## config.mk

```make
export PLATFORM = asap7
export DESIGN_NAME = pipe_skid_reg
export DESIGN_NICKNAME = d
export VERILOG_FILES = /design/src/rtl/pipe_pkg.sv /design/src/rtl/pipe_sat_cnt.sv /design/src/rtl/pipe_skid_reg.sv
export SDC_FILE = /design/constraint.sdc
export NUM_CORES = 1
export LEC_CHECK = 0
export ABC_AREA = 1
export BUFFER_PORTS_ARGS = -buffer_cell BUFx4_ASAP7_75t_R
export CELL_PAD_IN_SITES_DETAIL_PLACEMENT = 1
export CELL_PAD_IN_SITES_GLOBAL_PLACEMENT = 1
export CORE_UTILIZATION = 45
export CORNER = TC
export DETAILED_ROUTE_END_ITERATION = 10
export PLACE_DENSITY = 0.88
export SYNTH_ARGS = -nofsm -noshare
export SYNTH_HDL_FRONTEND = slang
export SYNTH_SLANG_ARGS = --single-unit
```

## constraint.sdc

```tcl
# times in ps, capacitances in fF
create_clock -name clk -period 355 [get_ports clk]
set_input_delay 35.5 -clock clk [delete_from_list [all_inputs] [get_ports clk]]
set_output_delay 35.5 -clock clk [all_outputs]
set_load 10 [all_outputs]
```

## src/rtl/pipe_pkg.sv

```systemverilog
// pipe_pkg
// Shared definitions for the pipeline skid register slice: default payload and
// stall-counter widths, and the 2-bit occupancy state encoding used by
// pipe_skid_reg.
package pipe_pkg;

  localparam int DEFAULT_DATA_W = 32;
  localparam int DEFAULT_CNT_W  = 16;

  // Occupancy of the two-entry stage: nothing held, main only, main plus skid.
  typedef enum logic [1:0] {
    ST_EMPTY = 2'd0,
    ST_ONE   = 2'd1,
    ST_FULL  = 2'd2
  } skid_state_t;

endpackage

```

## src/rtl/pipe_sat_cnt.sv

```systemverilog
// pipe_sat_cnt
// Saturating up-counter used to count stall cycles of the skid register.
// Ports:
//   clk  - rising-edge clock
//   rst  - synchronous active-high clear
//   inc  - add one this cycle (ignored once the count is all-ones)
//   cnt  - current count, W bits
module pipe_sat_cnt #(
  parameter int W = 16
) (
  input  logic         clk,
  input  logic         rst,
  input  logic         inc,
  output logic [W-1:0] cnt
);

  logic [W-1:0] r_cnt;

  // Count up on inc and stick at all-ones instead of wrapping, so a long
  // stall can never masquerade as a short one.
  always_ff @(posedge clk) begin
    if (rst) begin
      r_cnt <= '0;
    end else if (inc && (r_cnt != {W{1'b1}})) begin
      r_cnt <= r_cnt + 1'b1;
    end
  end

  assign cnt = r_cnt;

endmodule

```

## src/rtl/pipe_skid_reg.sv

```systemverilog
// pipe_skid_reg
// Two-entry pipeline register with a skid entry, so in_ready is a pure
// register and never depends combinationally on out_ready. Data leaves in
// strict FIFO order; flush kills everything held.
// Ports:
//   clk, rst            - rising-edge clock, synchronous active-high reset
//   flush               - synchronous kill of all held entries
//   in_valid/in_data    - upstream offer
//   in_ready            - stage can accept this cycle (registered)
//   out_valid/out_data  - downstream offer (registered)
//   out_ready           - downstream accepts (low = stall)
//   stall_cnt           - only when PIPE_SKID_STALL_CNT_EN is defined: saturating
//                         count of cycles with out_valid=1 and out_ready=0,
//                         cleared by rst only
// Optional feature macro: PIPE_SKID_STALL_CNT_EN
module pipe_skid_reg
  import pipe_pkg::*;
#(
  parameter int DATA_W = DEFAULT_DATA_W,
  parameter int CNT_W  = DEFAULT_CNT_W
) (
  input  logic              clk,
  input  logic              rst,
  input  logic              flush,
  input  logic              in_valid,
  input  logic [DATA_W-1:0] in_data,
  output logic              in_ready,
  output logic              out_valid,
  output logic [DATA_W-1:0] out_data,
`ifdef PIPE_SKID_STALL_CNT_EN
  input  logic              out_ready,
  output logic [CNT_W-1:0]  stall_cnt
`else
  input  logic              out_ready
`endif
);

  skid_state_t       r_state;
  logic [DATA_W-1:0] r_main;
  logic [DATA_W-1:0] r_skid;
  logic              r_outValid;
  logic              r_inReady;

  logic              w_accept;
  logic              w_emit;
  logic [DATA_W-1:0] w_mainNext;

  // Handshakes are judged against the registered valid/ready the neighbours
  // see this cycle.
  assign w_accept = in_valid & r_inReady;
  assign w_emit   = r_outValid & out_ready;

  // The only mux on the main entry: refill from skid when draining FULL,
  // otherwise take the upstream beat.
  assign w_mainNext = (r_state == ST_FULL) ? r_skid : in_data;

  // Single FSM block owning both data entries and the registered handshake
  // outputs. rst beats flush, and flush beats every handshake, so a beat
  // accepted in a flush cycle is silently dropped. Draining to EMPTY keeps the
  // stale main value on out_data; only rst/flush zero the data.
  always_ff @(posedge clk) begin
    if (rst || flush) begin
      r_state    <= ST_EMPTY;
      r_main     <= '0;
      r_skid     <= '0;
      r_outValid <= 1'b0;
      r_inReady  <= 1'b1;
    end else begin
      case (r_state)
        ST_EMPTY: begin
          if (w_accept) begin
            r_main     <= w_mainNext;
            r_state    <= ST_ONE;
            r_outValid <= 1'b1;
            r_inReady  <= 1'b1;
          end
        end
        ST_ONE: begin
          if (w_accept && w_emit) begin
            r_main <= w_mainNext;
          end else if (w_accept) begin
            r_skid     <= in_data;
            r_state    <= ST_FULL;
            r_inReady  <= 1'b0;
          end else if (w_emit) begin
            r_state    <= ST_EMPTY;
            r_outValid <= 1'b0;
          end
        end
        ST_FULL: begin
          if (w_emit) begin
            r_main    <= w_mainNext;
            r_state   <= ST_ONE;
            r_inReady <= 1'b1;
          end
        end
        default: begin
          r_state    <= ST_EMPTY;
          r_outValid <= 1'b0;
          r_inReady  <= 1'b1;
        end
      endcase
    end
  end

  assign out_valid = r_outValid;
  assign out_data  = r_main;
  assign in_ready  = r_inReady;

`ifdef PIPE_SKID_STALL_CNT_EN
  logic w_stall;

  // A stall is a cycle where we offer data and downstream refuses it.
  assign w_stall = r_outValid & ~out_ready;

  pipe_sat_cnt #(
    .W (CNT_W)
  ) u_stallCnt (
    .clk (clk),
    .rst (rst),
    .inc (w_stall),
    .cnt (stall_cnt)
  );
`endif

endmodule

```

======== Word level (Yosys, flattened, before mapping) ========
Cells that the tools add are included.
cells by class
  equality and inequality tests ........... 10
  bitwise gates (word level) .............. 4
  reduce and logical (&&, ||, !) cells .... 9
  muxes and demuxes ....................... 20
operators by type and width
  operator              count
  $mux W32              4
  $pmux W32 S3          1
  $ne A2 B2 Y1 const B  7
  $reduce_and A4 Y1     3
  $mux W2               5
  $mux W1               7
  $pmux W1 S3           2
  $pmux W2 S3           1
  $reduce_and A5 Y1     1
  $ne A3 B3 Y1 const B  1
  $reduce_and A3 Y1     1
  $reduce_bool A3 Y1    1
  $and A1 B1 Y1         2
  $eq A2 B1 Y1 const B  1
  $eq A2 B2 Y1 const B  1
  $logic_not A2 Y1      1
  $not A1 Y1            2
  $logic_and A1 B1 Y1   1
  $logic_or A1 B1 Y1    1
storage, ports and cells
  register bits after elaboration ......... 68
  word-level logic and storage cells ...... 48
  output and inout bits ................... 34

======== Longest topological paths before layout ========
Gate-level depths: netlist (run 1).
  depth in word-level cells ............... 5
  mapped depth ............................ 8
  mapped depth without buffers ............ 6

======== Worst setup path after synthesis (run 1) ========
OpenSTA, ideal clock, no wires.
  kind .................................... register -> register
  start point ............................. register r_inReady (netlist: in_ready)
  end point ............................... register r_main[0] (netlist: out_data[0])
  arrival ................................. 238.0 ps
  path slack .............................. 95.5 ps
  clock period less this slack ............ 259.5 ps
  stages on the path, launching flop included .. 9
  path through ............................ DFFHQNx1 > INVx4 > NAND2x2 > NAND2x1 > AND2x2 > BUFx6f > BUFx12f > NAND3x1 > AOI21x1
between the ends
  cells in the longest elaborated chain, start to end .. 4
RTL lines
  item                             RTL line             source
  start: declaration               pipe_skid_reg.sv:42  logic r_inReady;
  start signal: assignment         pipe_skid_reg.sv:67  r_inReady <= 1'b1;
  start signal: assignment         pipe_skid_reg.sv:75  r_inReady <= 1'b1;
  start signal: assignment         pipe_skid_reg.sv:84  r_inReady <= 1'b0;
  $and A1 B1 Y1 (*)                pipe_skid_reg.sv:50  assign w_accept = in_valid & r_inReady;
  $logic_and A1 B1 Y1              pipe_skid_reg.sv:79  if (w_accept && w_emit) begin
  $ne A2 B2 Y1 (no line)           --
  $reduce_and A4 Y1 (no line) (*)  --
  end signal: assignment           pipe_skid_reg.sv:72  r_main <= w_mainNext;
  end signal: assignment           pipe_skid_reg.sv:80  r_main <= w_mainNext;
  end signal: assignment           pipe_skid_reg.sv:92  r_main <= w_mainNext;
  end: declaration                 pipe_skid_reg.sv:39  logic [DATA_W-1:0] r_main;
Every way passes the cells marked *; elsewhere a longest branch is shown, timed or not.
A chain may end at the register's enable or synchronous reset.

======== Worst setup path in the final report (run 1) ========
  start point ............................. register r_outValid (netlist: out_valid)
  end point ............................... register r_main[7] (netlist: out_data[7])
between the ends
  cells in the longest elaborated chain, start to end .. 4
RTL lines
  item                             RTL line             source
  start: declaration               pipe_skid_reg.sv:41  logic r_outValid;
  start signal: assignment         pipe_skid_reg.sv:66  r_outValid <= 1'b0;
  start signal: assignment         pipe_skid_reg.sv:74  r_outValid <= 1'b1;
  start signal: assignment         pipe_skid_reg.sv:87  r_outValid <= 1'b0;
  $and A1 B1 Y1 (*)                pipe_skid_reg.sv:51  assign w_emit = r_outValid & out_ready;
  $logic_and A1 B1 Y1              pipe_skid_reg.sv:79
  $ne A2 B2 Y1 (no line)           --
  $reduce_and A4 Y1 (no line) (*)  --
Marked as above.

==> flow_summary_export.csv, run 1 <==
group,metric,value,unit
clocking,cts_setup_buffers,0,
clocking,cts.hold.buffers_added,0,
global_routing,grt_pass1_vias,3926,
synth,netlist.area_leader.share,34.5,%
drt,wl,1070,um
pwr,leakagePower,57.8,nW
clocking,cts_tree,"done",
die,die_h,13.3,um
pwr,power-per-cell-area,7440,nW/um^2
setup_path,cp_max_fo,21,
global_routing,grt_start_max_net_pins,40,
sta,rsz0062_at_grt,"no",
die,row_count,41,
clocking,cts_resized,0,
job,cap_violations,0,
layout,layout_common_cells,"BUFx4 (79), DFFHQNx1 (68), OAI21x1 (67)",
place,dp_slack,68.7,ps
place,dp.cells,564,
place,placed_area,64.4,um^2
synth,synthesis.area,57.4,um^2
clocking,root_buffer,"BUFx4",
layout,syn2layout_area_growth,14.6,%
drt,wl_per_cell,1.84,um
layout,final_nets,530,
place,portBuffers,70,
synth,synth.avg_cell_area,0.133,um^2
global_routing,grt_usage,7.90,%
clocking,h-tree-depth,3,
global_routing,gr-total-overflow,0,
clocking,numCtsBuffers,9,
die,die_x,13.3,um
synth,synth_area_leader_cell,"DFFHQNx1",
die,core_area,124,um^2
sta,worst_slew_pin_slew,111,ps
die,pin_count,71,
drt,ant_nets,0,
synth,seq_area_frac_synth,34.5,%
synth,ys_types,20,
drt,dr.pass1.iters,3,
sta,fin_crit,290,ps
sta,max_freq,3450,MHz
sta,slew_violations,0,
place,dp_hpwl,800,um
layout,nFillCells,862,
setup_path,critPathCaptureType,"register",
die,die_area,177,um^2
layout,drive_above_1_share,30.6,%
sta,hold_viol,0,
setup_path,crit_type,"reg2reg",
sta,fin_tns_setup,0,ps
layout,instances_no_fill,579,
pwr,ir_worst_vdd,4.12,mV
synth,postSynthCellCount,431,
clocking,insertion_delay,62,ps
pwr,total_power,489,uW
place,gp_congestion,0.520,
layout,fin_util,52.9,%
setup_path,required,402,ps
setup_path,arrival,337,ps
setup_path,critPathLaunchType,"register",
sta,fin_ws,65.2,ps
layout,final_area,65.8,um^2
drt,drtIter0Drc,83,
drt,drc,0,
synth,yosysWarnings,1,
die,start_util,46.2,%
sta,relSlewSlack,65.5,%
synth,syn_nets,468,
clocking,clk_pin_slew_worst_paths,20,ps
clocking,cts_num_sinks,68,
sta,fin_crit_sh,81.6,%
layout,diodes,0,
sta,setup_viol_count_final,0,
hold_path,holdCritPathClass,"in2reg",
layout,final_common_cell,"BUFx4",
status,status,"finished, final reports clean",
sta,finClkSkew,3.99,ps
clocking,clk_path_buf_depth,2,
drt,vias_per_cell,6.48,
drt,num_vias,3752,
synth,ys_ff_latch,68,
sta,whs,13.6,ps
global_routing,grt_first_pass_wirelength,1810,um
synth,synthTopCellsByArea,"DFFHQNx1 (35%), OAI21x1 (14%), NAND3x1 (9.2%), AOI21x1 (6.9%), OA21x2 (6.2%)",
flip-flops by register name, summed over array words and instances (netlist names):
signal,flops
out_data,32
r_skid,32
in_ready,1
r_state,2
out_valid,1
cell usage after synthesis, drive strengths merged:
library cell,instances
INV,39
OA21,35
NAND2,43
OAI21,67
AOI21,34
NAND3,33
OA211,1
DFFHQN,68
AND3,33
AND2,2
NOR2,40
BUF,36
worst max-delay path, stage by stage (launching register included):
cell	delay, ps
DFFHQNx1	59
INVx3	14
NAND2x2	42
NAND2x1	32
NAND2x2	52
BUFx6f	40
OAI21x1	13
AOI21x1	13
metal layers:
metal	wire [um]	part of all wire [%]	GRT usage, %	vias to the layer above
M7	0	0	0	-
M6	0	0	0	0
M5	50	4.7	2.92	0
M4	84	7.9	2.98	51
M3	533	50	16.4	164
M2	400	37	16.3	1989
M1	-	-	-	1548
worst paths after layout:
path / start / end / slack (ps) / cells after the start
worst max-delay path: out_valid / out_data[7] / 65 / 7
worst min-delay path: in_valid / in_ready / 14 / 4
worst max register to register: out_valid / out_data[7] / 65 / 7
worst min register to register: out_data[16] / out_data[16] / 64 / 3
layout make-up:
class	instances	area [um^2]	area share [%]
tap	82	2.39	3.64
sequential	68	19.8	30.1
clock inverter	2	0.146	0.222
timing repair buffer	87	8.86	13.5
multi-input combinational	288	31.5	47.9
inverter	39	1.84	2.79
clock buffer	13	1.21	1.84
where the power goes:
| group | internal [mW] | switching [mW] |
|---|---|---|
| Clock | 0.0587 | 0.0762 |
| Sequential | 0.234 | 0.00303 |
| Combinational | 0.0415 | 0.0756 |
| Total | 0.334 | 0.155 |
cell families after synthesis:
| kind of cell | share of synthesized area (%) |
|---|---|
| buffers and inverters | 10.6 |
| DFF | 34.5 |
| AOI/OAI and AO/OA | 26.9 |
| and+or+nand+nor | 27.9 |
Note: power is estimated with default switching activity, not from simulation.
==> run 2, diff against run 1 <==
Clock period 355 ps to 290 ps, I/O delays scaled along.
==> flow_summary_export.csv, run 2 (synthesis results as in run 1) <==
group,metric,value,unit
global_routing,grt_usage,8.13,%
layout,fin_util,53.7,%
clocking,cts_resized,0,
setup_path,r2r-end,"out_data[0]",
global_routing,grt_pass1_vias,3889,
clocking,h-tree-depth,3,
clocking,clk_path_buf_depth,2,
pwr,leakagePower,59.5,nW
clocking,cts_tree,"done",
layout,nFillCells,874,
die,start_util,46.2,%
pwr,switching_share,29.5,%
pwr,total_power,671,uW
layout,drive_above_1_share,31.0,%
pwr,p_comb_share,21.5,%
layout,final_nets,532,
drt,drc,0,
hold_path,min_path_cells,4,
clocking,insertion_delay,63,ps
sta,worst_slew_pin_slew,95.4,ps
die,row_count,41,
setup_path,critPathLaunchType,"register",
sta,hold_viol,0,
setup_path,crit_type,"reg2reg",
pwr,power-per-cell-area,10100,nW/um^2
die,die_h,13.3,um
layout,final_common_cell,"BUFx4",
drt,drtIter0Drc,65,
clocking,cts.hold.buffers_added,0,
status,status,"finished, final reports clean",
pwr,p_int,473,uW
layout,layout_common_cells,"BUFx4 (79), DFFHQNx1 (68), OAI21x1 (67)",
setup_path,cp_max_fo,22,
place,portBuffers,70,
pwr,p_sw,198,uW
hold_path,min_from,"in_valid",
sta,fin_tns_setup,0,ps
layout,syn2layout_area_growth,16.3,%
setup_path,arrival,318,ps
layout,instances_no_fill,582,
setup_path,r2r_cells,7,
sta,max_freq,3720,MHz
place,dp_slack,21.1,ps
place,placed_area,64.6,um^2
global_routing,gr-total-overflow,0,
place,gp_congestion,0.514,
drt,ant_nets,0,
drt,dr.pass1.iters,3,
global_routing,grt_first_pass_wirelength,1860,um
sta,finClkSkew,3.93,ps
sta,fin_crit_sh,92.8,%
layout,diodes,0,
drt,wl,1120,um
global_routing,grt_start_max_net_pins,41,
hold_path,hold_path_end,"in_ready",
sta,whs,5.99,ps
pwr,pwr-share-seq,43.2,%
job,cap_violations,0,
die,die_area,177,um^2
sta,relSlewSlack,70.2,%
place,dp_hpwl,821,um
setup_path,r2r-start,"r_state[0]",
sta,rsz0062_at_grt,"no",
clocking,root_buffer,"BUFx4",
setup_path,reg2reg_slack,21,ps
sta,fin_crit,269,ps
sta,slew_violations,0,
drt,vias_per_cell,6.55,
place,dp.cells,566,
clocking,clk_pin_slew_worst_paths,22,ps
die,pin_count,71,
layout,final_area,66.7,um^2
hold_path,holdCritPathClass,"in2reg",
pwr,p_clk_share,35.3,%
pwr,ir_worst_vdd,5.66,mV
clocking,numCtsBuffers,9,
setup_path,critPathCaptureType,"register",
die,die_x,13.3,um
drt,num_vias,3811,
sta,fin_ws,20.8,ps
die,core_area,124,um^2
clocking,cts_num_sinks,68,
clocking,cts_setup_buffers,0,
setup_path,required,339,ps
drt,wl_per_cell,1.93,um
sta,setup_viol_count_final,0,
==> run 2: cell count changes in the layout (fill, tap and decap cells not counted), sizes merged <==
cell,before,now
BUF,100,104
INV,41,40
==> run 2: power groups by stage <==
| stage | clock network [mW] | registers [mW] | logic, mW |
|---|---|---|---|
| finish | 0.237 | 0.290 | 0.144 |
| global route | 0.248 | 0.290 | 0.151 |
| CTS | 0.239 | 0.290 | 0.146 |
| detailed placement | 0 | 0.302 | 0.146 |
| global placement | 0 | 0.302 | 0.144 |
| floorplan | 0 | 0.301 | 0.120 |
==> run 2: worst max path at each step <==
stage / start / end / slack (ps) / depth (start not counted)
6_report: r_state[0] / out_data[0] / 21 / 7
5_1_grt: r_state[0] / out_data[0] / 11 / 7
4_1_cts: r_state[0] / out_data[25] / 21 / 7
3_3_place_gp: r_state[0] / out_data[9] / 27 / 7
2_1_floorplan: in_ready / out_data[0] / 30 / 8
3_5_place_dp: r_state[0] / out_data[6] / 21 / 7
==> run 2: per-layer routing <==
metal | routed length, um | part of all wire [%] | GRT usage [%]
M2 | 443 | 39 | 18.1
M6 | 0 | 0 | 0
M5 | 54 | 4.8 | 3.08
M4 | 83 | 7.4 | 2.37
M3 | 542 | 48 | 16.2
M7 | 0 | 0 | 0
==> run 2: final cells by class <==
type | count | area [um^2] | area share [%]
Inverter | 39 | 1.84 | 2.75
Sequential cell | 68 | 19.8 | 29.7
Clock buffer | 15 | 2.07 | 3.10
Multi-Input combinational cell | 288 | 31.5 | 47.2
Clock inverter | 1 | 0.0729 | 0.109
Tap cell | 82 | 2.39 | 3.58
Timing Repair Buffer | 89 | 9.04 | 13.5
==> run 2: worst max-delay path, stage by stage, from the launching register on <==
cell and delay [ps]:
DFFHQNx1 81, INVx3 22, NOR2x1 17, NAND2x1 30
AND2x2 32, BUFx6f 37, NAND3x1 18, AOI21x1 14
==> run 3, diff against run 2 <==
Settings changed: PLACE_DENSITY 0.88 to 0.78, REMOVE_ABC_BUFFERS set to 1.
==> flow_summary_export.csv, run 3 (synthesis results as in run 1) <==
group,metric,value,unit
drt,wl_m4,66,um
drt,drtIter0Drc,27,
layout,syn2layout_area_growth,15.2,%
place,gp_congestion,0.534,
clocking,cts_setup_buffers,0,
setup_path,r2r-start,"r_state[0]",
die,start_util,46.2,%
drt,wl,1080,um
drt,vias_per_cell,6.63,
drt,wl_m2,433,um
die,pin_count,71,
layout,layout_common_cells,"BUFx4 (79), DFFHQNx1 (68), OAI21x1 (67)",
status,status,"finished, final reports clean",
pwr,ir_worst_vdd,5.00,mV
sta,setup_viol_count_final,0,
setup_path,arrival,319,ps
place,portBuffers,70,
clocking,cts_num_sinks,68,
setup_path,crit_family,"simple AND/OR/NAND/NOR gates",
hold_path,min_path_cells,4,
global_routing,gr-total-overflow,0,
hold_path,holdCritPathClass,"in2reg",
sta,fin_crit,271,ps
sta,worst_slew_pin_slew,101,ps
place,placed_area,64.6,um^2
die,core_area,124,um^2
sta,max_freq,3690,MHz
layout,final_nets,529,
sta,fin_tns_setup,0,ps
setup_path,reg2reg_slack,19,ps
setup_path,crit_type,"reg2reg",
pwr,total_power,618,uW
setup_path,path_buf_inv,1,
sta,finClkSkew,3.01,ps
drt,dr.pass1.iters,3,
layout,drive_above_1_share,30.4,%
sta,slew_violations,0,
setup_path,cpPeakStageDelay,82,ps
pwr,p_clk_share,29.7,%
pwr,power-per-cell-area,9350,nW/um^2
sta,fin_ws,18.7,ps
clocking,cts_resized,0,
job,cap_violations,0,
drt,ant_nets,0,
global_routing,grt_usage,7.82,%
clocking,clk_path_buf_depth,2,
pwr,p_sw,193,uW
layout,multiInputGateArea,31.5,um^2
layout,diodes,0,
die,die_x,13.3,um
setup_path,r2r_cells,6,
drt,m3_wirelength,534,um
setup_path,critPathCaptureType,"register",
layout,nFillCells,866,
die,row_count,41,
pwr,pwr-share-seq,46.9,%
setup_path,crit_path_top_delay_cell,"DFFHQNx1",
pwr,p_int,426,uW
drt,num_vias,3832,
place,dp_hpwl,774,um
setup_path,crit_path_cell_trace,"AND2x2 -> NAND2x1 -> NAND2x2 -> BUFx6f -> OAI21x1 -> AOI21x1",
layout,final_common_cell,"BUFx4",
setup_path,critPathLaunchType,"register",
drt,wl_per_cell,1.87,um
setup_path,required,338,ps
clocking,root_buffer,"BUFx4",
place,dp_slack,21.2,ps
die,die_area,177,um^2
global_routing,grt_first_pass_wirelength,1800,um
clocking,numCtsBuffers,9,
pwr,leakagePower,58.8,nW
sta,rsz0062_at_grt,"no",
global_routing,grt_pass1_vias,3919,
sta,relSlewSlack,68.4,%
hold_path,hold_path_end,"in_ready",
clocking,insertion_delay,62,ps
hold_path,min_from,"in_valid",
layout,final_area,66.1,um^2
pwr,switching_share,31.2,%
setup_path,cp_max_fo,14,
global_routing,grt_start_max_net_pins,36,
clocking,h-tree-depth,3,
pwr,p_comb_share,23.4,%
layout,ff_latch_area,19.8,um^2
drt,drc,0,
setup_path,r2r-end,"out_data[0]",
sta,fin_crit_sh,93.6,%
clocking,cts.hold.buffers_added,0,
die,die_h,13.3,um
clocking,cts_tree,"done",
clocking,clk_pin_slew_worst_paths,21,ps
sta,hold_viol,0,
[run 3: layout make-up]
cell class	count	share of cell area (%)
multi-input cells	288	47.6
flip-flops and latches	68	30.0
clock inverters	1	0.110
repair buffers	86	13.7
well taps	82	3.61
clock buffers	14	2.20
inverters	39	2.78
[run 3: power by group through the flow]
stage	sequential, mW	combinational [mW]	clock [mW]
after floorplan	0.301	0.104	0
after global placement	0.302	0.144	0
after detailed placement	0.302	0.146	0
after CTS	0.290	0.146	0.186
after global routing	0.290	0.151	0.194
final	0.290	0.144	0.184
[run 3: routing by layer]
layer,up-vias,part of all wire [%],GRT usage (%)
M6,0,0,0
M2,2083,40,17.0
M3,155,49,16.0
M7,-,0,0
M4,48,6.1,1.95
M1,1546,-,-
M5,0,4.4,3.39
[run 3: worst register-to-register path: stages (launching register included)]
cell and delay (ps):
DFFHQNx1 82, AND2x2 37, NAND2x1 23, NAND2x2 43, BUFx6f 38, OAI21x1 22
AOI21x1 13
[run 3: per-stage QoR]
step | hold slack [ps] | utilization (%) | std cells
floorplan | 46.6 | - | 395
global placement | 62.8 | 52.0 | 563
detailed placement | 63.7 | 52.0 | 563
CTS | 4.71 | 53.2 | 578
global route | 4.30 | 53.2 | 578
finish | 6.29 | 53.2 | 578
[run 3: worst max path at each step]
stage | start | endpoint | slack (ps) | cells after the start
after global placement | r_state[0] | out_data[31] | 24 | 6
after global routing | r_state[0] | out_data[7] | 10 | 7
after floorplan | r_state[0] | out_data[0] | -166 | 5
after CTS | r_state[0] | out_data[7] | 19 | 7
final | r_state[0] | out_data[0] | 19 | 6
after detailed placement | r_state[0] | out_data[12] | 21 | 6
